**config.mk**
```make
export PLATFORM = ihp-sg13g2
export DESIGN_NAME = adc_slice_unfold
export DESIGN_NICKNAME = d
export VERILOG_FILES = /design/src/rtl/adc_pkg.sv /design/src/rtl/adc_cal_avg.sv /design/src/rtl/adc_slice_unfold.sv
export SDC_FILE = /design/constraint.sdc
export NUM_CORES = 1
export LEC_CHECK = 0
export BUFFER_PORTS_ARGS = -buffer_cell sg13g2_buf_2
export CAP_MARGIN = 25
export CORE_MARGIN = 20
export CORE_UTILIZATION = 55
export CTS_CLUSTER_DIAMETER = 40
export DETAILED_ROUTE_END_ITERATION = 16
export HOLD_SLACK_MARGIN = 0.06
export PLACE_DENSITY_LB_ADDON = 0.08
export SKIP_CTS_REPAIR_TIMING = 1
export SYNTH_ARGS = -nofsm -noshare
export SYNTH_HDL_FRONTEND = slang
export SYNTH_SLANG_ARGS = --single-unit
export TNS_END_PERCENT = 30
```
**constraint.sdc**
```tcl
create_clock -name clk -period 5.1 [get_ports clk]
set_clock_uncertainty 0.15 [all_clocks]
set_input_delay 1.02 -clock clk [delete_from_list [all_inputs] [get_ports clk]]
set_output_delay 1.02 -clock clk [all_outputs]
set_load 0.02 [all_outputs]
```
**src/rtl/adc_pkg.sv**
```systemverilog
// Shared widths and calibration state encoding for the ADC slice unfold block.
package adc_pkg;

  localparam int NADC     = 8;
  localparam int NAVG_MAX = 8;
  // Sign + magnitude + worst-case growth from summing 2^NAVG_MAX samples.
  localparam int ACC_W    = NADC + 1 + NAVG_MAX;

  typedef enum logic [1:0] {
    CAL_IDLE  = 2'd0,
    CAL_ACCUM = 2'd1,
    CAL_DONE  = 2'd2
  } cal_state_t;

endpackage

```
**src/rtl/adc_cal_avg.sv**
```systemverilog
// Calibration averager: sums 2^len unfolded samples and reports their floored mean.
module adc_cal_avg
  import adc_pkg::*;
#(
  parameter int Nadc     = NADC,
  parameter int Navg_max = NAVG_MAX
) (
  input  logic          clk,
  input  logic          rst,
  input  logic          v1,
  input  logic [Nadc:0] u,
  input  logic          cal_start,
  input  logic [3:0]    avg_len,
  output logic          cal_busy,
  output logic          cal_done,
  output logic [Nadc:0] cal_mean
);

  localparam int AW = Nadc + 1 + Navg_max;
  localparam int CW = Navg_max + 1;

  cal_state_t            state_r;
  logic signed [AW-1:0]  acc_r;
  logic signed [AW-1:0]  acc_sum_s;
  logic signed [AW-1:0]  acc_shift_s;
  logic [CW-1:0]         cnt_r;
  logic [CW-1:0]         cnt_inc_s;
  logic [CW-1:0]         cnt_target_s;
  logic [3:0]            len_r;
  logic [3:0]            len_clamp_s;
  logic                  last_s;

  // Next accumulator/counter values and run-completion detection.
  always_comb begin
    acc_sum_s    = acc_r + $signed({{(AW-Nadc-1){u[Nadc]}}, u});
    acc_shift_s  = acc_sum_s >>> len_r;
    cnt_inc_s    = cnt_r + CW'(1);
    cnt_target_s = CW'(1) << len_r;
    last_s       = (cnt_inc_s == cnt_target_s);
    if (avg_len > 4'(Navg_max)) begin
      len_clamp_s = 4'(Navg_max);
    end else begin
      len_clamp_s = avg_len;
    end
  end

  // Calibration FSM with registered status and mean outputs.
  always_ff @(posedge clk or posedge rst) begin
    if (rst) begin
      state_r  <= CAL_IDLE;
      acc_r    <= '0;
      cnt_r    <= '0;
      len_r    <= 4'd0;
      cal_busy <= 1'b0;
      cal_done <= 1'b0;
      cal_mean <= '0;
    end else begin
      case (state_r)
        CAL_IDLE, CAL_DONE: begin
          if (cal_start) begin
            state_r  <= CAL_ACCUM;
            acc_r    <= '0;
            cnt_r    <= '0;
            len_r    <= len_clamp_s;
            cal_busy <= 1'b1;
            cal_done <= 1'b0;
          end
        end
        CAL_ACCUM: begin
          // Start requests are deliberately ignored while a run is active.
          if (v1) begin
            acc_r <= acc_sum_s;
            cnt_r <= cnt_inc_s;
            if (last_s) begin
              state_r  <= CAL_DONE;
              cal_mean <= acc_shift_s[Nadc:0];
              cal_busy <= 1'b0;
              cal_done <= 1'b1;
            end
          end
        end
        default: begin
          state_r  <= CAL_IDLE;
          cal_busy <= 1'b0;
          cal_done <= 1'b0;
        end
      endcase
    end
  end

endmodule

```
**src/rtl/adc_slice_unfold.sv**
```systemverilog
// Unfolds slice sign/magnitude into signed samples, removes offset with saturation,
// and feeds the calibration averager.
module adc_slice_unfold
  import adc_pkg::*;
#(
  parameter int Nadc     = NADC,
  parameter int Navg_max = NAVG_MAX
) (
  input  logic          clk,
  input  logic          rst,
  input  logic          en,
  input  logic          sign_in,
  input  logic [Nadc-1:0] mag_in,
  input  logic [Nadc:0] offset,
  input  logic [3:0]    avg_len,
  input  logic          cal_start,
  output logic [Nadc:0] data_out,
  output logic          valid_out,
  output logic          cal_busy,
  output logic          cal_done,
  output logic [Nadc:0] cal_mean
);

  logic [Nadc:0]   u_r;
  logic            v1_r;
  logic [Nadc:0]   mag_ext_s;
  logic [Nadc:0]   u_next_s;
  logic [Nadc+1:0] diff_s;
  logic [Nadc:0]   sat_s;

  // Unfold and offset-correct; one extra bit keeps the difference exact before clamping.
  always_comb begin
    mag_ext_s = {1'b0, mag_in};
    if (sign_in) begin
      u_next_s = mag_ext_s;
    end else begin
      u_next_s = (Nadc+1)'(0) - mag_ext_s;
    end
    diff_s = {u_r[Nadc], u_r} - {offset[Nadc], offset};
    if (diff_s[Nadc+1] != diff_s[Nadc]) begin
      sat_s = diff_s[Nadc+1] ? {1'b1, {Nadc{1'b0}}} : {1'b0, {Nadc{1'b1}}};
    end else begin
      sat_s = diff_s[Nadc:0];
    end
  end

  // Two-stage unfold/offset pipeline.
  always_ff @(posedge clk or posedge rst) begin
    if (rst) begin
      u_r       <= '0;
      v1_r      <= 1'b0;
      data_out  <= '0;
      valid_out <= 1'b0;
    end else begin
      v1_r      <= en;
      valid_out <= v1_r;
      if (en) begin
        u_r <= u_next_s;
      end
      if (v1_r) begin
        data_out <= sat_s;
      end
    end
  end

  adc_cal_avg #(
    .Nadc     (Nadc),
    .Navg_max (Navg_max)
  ) u_cal_avg (
    .clk       (clk),
    .rst       (rst),
    .v1        (v1_r),
    .u         (u_r),
    .cal_start (cal_start),
    .avg_len   (avg_len),
    .cal_busy  (cal_busy),
    .cal_done  (cal_done),
    .cal_mean  (cal_mean)
  );

endmodule

```
* Word-level counts from Yosys, hierarchy flattened
Index checks and enable logic that the tools add are counted.
** Storage, ports and cells
- Input bits :: 26
- Flip-flop bits (word level) :: 63
- Memories kept :: 0
- ROM bits :: 0
- Latch bits :: 0
- Memory bits (writable) :: 0
** Cells by class
- $lt $le $gt $ge :: 1
- Multipliers :: 0
- Shift operators :: 2
- Muxes and demuxes :: 22
- Add/subtract/negate cells :: 4
- Reductions and logical operators :: 7
- Bitwise operators :: 0
- Equal/unequal tests :: 7
- Div/mod/pow operators :: 0
** Operators by type and width (number)
- $mux W9 :: 5
- $mux W17 :: 2
- $pmux W17 S2 :: 1
- $pmux W9 S2 :: 1
- $add A17 B9 Y17 :: 1
- $sshr A17 B4 Y9 :: 1
- $sub A9 B9 Y10 :: 1
- $add A9 B1 Y9 const B :: 1
- $eq A9 B9 Y1 :: 1
- $reduce_and A3 Y1 :: 3
- $shl A1 B4 Y9 const A :: 1
- $sub A1 B8 Y9 const A :: 1
- $mux W1 :: 6
- $mux W2 :: 3
- $gt A4 B4 Y1 const B :: 1
- $mux W4 :: 1
- $ne A2 B2 Y1 const B :: 2
- $pmux W1 S2 :: 2
- $pmux W2 S2 :: 1
- $eq A2 B1 Y1 const B :: 1
- $eq A2 B2 Y1 const B :: 1
- $logic_not A2 Y1 :: 1
- $ne A2 B1 Y1 const B :: 1
- $reduce_and A2 Y1 :: 1
- 3 further kinds :: 3

* Longest topological paths before layout
- Depth after elaboration :: 5
- Gate-level depth with buffers :: 14

* Hierarchy
Synthesis repeated with hierarchy kept, for this count alone.
** Second synthesis, totals
- Cell total of the unflattened synthesis :: 879
- Area total of the unflattened synthesis :: 11206.6 sq um
** Modules (own cells, without submodules)
- adc_cal_avg :: instances 1, area an instance 8565.0 sq um, cells an instance 689
- adc_slice_unfold :: instances 1, area an instance 2641.6 sq um, cells an instance 190

* Worst setup path before layout
OpenSTA, ideal clock, no wires.
- Kind :: input-to-reg
- From :: input port offset[2]
- To :: register data_out[7]
- Data arrival time :: 2.258 ns
- Stages on the path :: 10
- Required time :: 4.825 ns
- Library setup time :: 0.125 ns
- Slack :: 2.566 ns
- Buffers on the path :: 0
- Path through :: nor2b_1 > a21oi_1 > a221oi_1 > a221oi_1 > nor3_1 > o21ai_1 > o21ai_1 > mux2_1 > nor2_1 > o21ai_1
** Between the ends
- Longest elaborated chain between the ends :: 3
- Elaborated cells between the ends (all ways) :: 4
- Those cells by class :: add/sub: 1; eq/ne: 1; mux: 2
** Ends and longest elaborated chain
- start: declaration :: line adc_slice_unfold.sv:14 : input logic [Nadc:0] offset,
- $sub A9 B9 Y10 * :: line adc_slice_unfold.sv:39 : diff_s = {u_r[Nadc], u_r} - {offset[Nadc], offset};
- $mux W9 / $ne A1 B1 Y1 (equally long branches) :: line adc_slice_unfold.sv:41, adc_slice_unfold.sv:40
- $mux W9 * :: line adc_slice_unfold.sv:40 : if (diff_s[Nadc+1] != diff_s[Nadc]) begin
- end signal: assignment :: line adc_slice_unfold.sv:61 : data_out <= sat_s;
- end: declaration :: line adc_slice_unfold.sv:17 : output logic [Nadc:0] data_out,
Every way passes the cells marked *; elsewhere a longest branch is shown, timed or not.
A chain may end at the register's enable or synchronous reset.

* Final worst setup path
Same ends and word-level chain as after synthesis.

==> results.toml <==
[status]
outcome = "finished, violations left"
failed_checks = "max-fanout violations"

[global_routing]
overflow = 0
grt_start_max_net_pins = 17
track_usage = 0.0877
antenna_found_initial = 0
grt_pass1_wl_um = 31600
grt_pass1_vias = 5078

[clock_network]
clock_sinks = 61
numCtsBuffers = 17
h-tree-depth = 4
path_clk_slew_ns = 0.03
clock-root-buffer = "buf_4"
clock_latency_ns = 0.34
cts_tree = "built"
clockBufferDepth = 2

[die]
die_h_um = 175
ios = 47
floorplan.initialDensity = 0.577
num_rows = 34
die_w_um = 175
dieArea_mm2 = 0.0305
nWellTaps = 0
core_area_mm2 = 0.0173

[timing]
finalHoldViolCount = 0
timing.final.crit_period_ns = 2.53
drv_slew = 0
slew_headroom = 0.818
rsz0062_at_grt = "false"
post-route-period-util = 0.496
drv_fanout = 1
whs_ns = 0.134
finalSetupTns_ns = 0
setup_violations = 0
tightestPinTransition_ns = 0.457
max_freq_mhz = 395

[synthesis]
ys.flop_type = "dfrbpq_1"
synthCells = 728
yosysTopAreaCellShare = 0.300
ys_top_cells_by_count = "73 x nor2_1, 64 x o21ai_1, 61 x dfrbpq_1"
yosysTopAreaCell = "dfrbpq_1"
yosysMostFrequentCell = "nor2_1"
yosysWarnings = 1
synth_area_leaders = "dfrbpq_1 30%, xnor2_1 6.0%, o21ai_1 5.8%"
avgSynthCellArea_um2 = 13.7
synth_cell_type_count = 41
ys_seq_elements = 61
syn_nets = 754
yosysSeqAreaShare = 0.300
syn_area_mm2 = 0.00996

[setup_path]
worstSetupEndpointType = "flip-flop"
setup.worst_path.class = "in -> reg"
reg2reg_depth = 11
cp.arrival_ns = 2.58
crit_path_start_kind = "input pin"
required_ns = 5.15
path_max_fanout = 8

[drt]
vias = 5267
wire_per_inst_um = 25.3
first_iter_violations = 304
drc = 0
ant_nets = 0
via_per_inst = 6.76
first_pass_iters = 4
finalWirelength_um = 19700

[run]
maxCapViolCount = 0

[place]
place_congestion = 0.528
dp_hpwl_um = 15700
io_buffers = 46
place_area_mm2 = 0.00993

[hold_path]
hold_path_depth = 2
hp-class = "reg -> reg"

[cells_and_area]
final_area_mm2 = 0.0103
drive_gt1_frac = 0.107
multi_input_area_mm2 = 0.00595
seq_area_mm2 = 0.00299
fillers = 954
syn_to_final_growth_pct = 3.81
diodes = 0
fin_nets = 804

[power]
ir_drop_uv = 13900
power_leakage_nw = 484
powerDensity_mw_per_mm2 = 255
final cells by class:
type / instances / share of cell area
multi-input combinational: 565 / 0.575
inverter: 33 / 0.0179
clock buffer: 17 / 0.0379
timing repair buffer: 100 / 0.0783
clock inverter: 3 / 0.00158
sequential: 61 / 0.289
registers in the layout, indices dropped and copies added, names as in the netlist:
register / cells
u_cal_avg.cnt_r: 9
data_out: 9
valid_out: 1
u_cal_avg.len_r: 4
u_r: 9
u_cal_avg.cal_done: 1
u_cal_avg.acc_r: 17
u_cal_avg.cal_busy: 1
u_cal_avg.cal_mean: 9
v1_r: 1
cells by family after synthesis:
logic type | Yosys count | synth area share
AOI/OAI and AO/OA | 177 | 0.181
muxes | 29 | 0.0692
buffers and inverters | 102 | 0.103
and+or+nand+nor | 307 | 0.271
DFF | 61 | 0.300
xor gates and xnor gates | 52 | 0.0758
through the flow:
| stage | std cells | worst slack (ns) | total power, mW | util |
|---|---|---|---|---|
| after floorplan | 728 | 2.57 | 2.05 | - |
| after global placement | 759 | 2.29 | 2.21 | 0.575 |
| after detailed placement | 759 | 2.21 | 2.25 | 0.575 |
| after CTS | 779 | 2.57 | 2.63 | 0.599 |
| after global routing | 779 | 2.40 | 2.81 | 0.599 |
| final | 779 | 2.57 | 2.64 | 0.599 |
report_power, final:
group          total [mW]  internal (mW)  switching (mW)
registers           0.942          0.839           0.103
clock network       0.382          0.238           0.144
logic                1.32          0.563           0.754
total                2.64           1.64            1.00
layout by cell type (no fill, tap or decap), drive strengths merged:
master	n
buf	117
nor2	75
o21ai	64
dfrbpq	61
nand2	60
a21oi	57
xnor2	41
inv	36
nor3	29
nand2b	26
a22oi	24
nor2b	22
a21o	21
nand3	21
mux2	21
and2	18
or2	18
nor4	16
a221oi	11
xor2	11
nand4	9
mux4	8
or3	4
and3	3
nand3b	3
or4	2
and4	1
worst paths after layout:
| path | start | end | slack (ns) |
|---|---|---|---|
| hold reg to reg | u_cal_avg.cal_mean[8]$_DFFE_PP0P_ | u_cal_avg.cal_mean[8]$_DFFE_PP0P_ | 0.13 |
| min in group asynchronous | rst | data_out[0]$_DFFE_PP0P_ | 0.83 |
| max in group asynchronous | rst | u_cal_avg.cal_mean[3]$_DFFE_PP0P_ | 2.86 |
| setup / recovery | offset[2] | data_out[7]$_DFFE_PP0P_ | 2.57 |
| setup reg to reg | u_cal_avg.acc_r[3]$_DFFE_PP0P_ | u_cal_avg.cal_mean[1]$_DFFE_PP0P_ | 2.64 |
| hold / removal | u_cal_avg.cal_mean[8]$_DFFE_PP0P_ | u_cal_avg.cal_mean[8]$_DFFE_PP0P_ | 0.13 |
critical path: stages:
cell and delay (ns):
buf_2 0.08, nor2b_1 0.09, a21oi_1 0.08, a221oi_1 0.32, a221oi_1 0.10, nor3_1 0.19
o21ai_1 0.18, or3_1 0.19, nand3_1 0.07, a21oi_2 0.14, o21ai_1 0.12
routing by layer:
| metal | wire length (um) | track usage |
|---|---|---|
| Metal2 | 9840 | 0.217 |
| Metal4 | 976 | 0.00398 |
| Metal5 | 9 | 0 |
| Metal3 | 8890 | 0.139 |
Power figures use the tool's default switching activity.
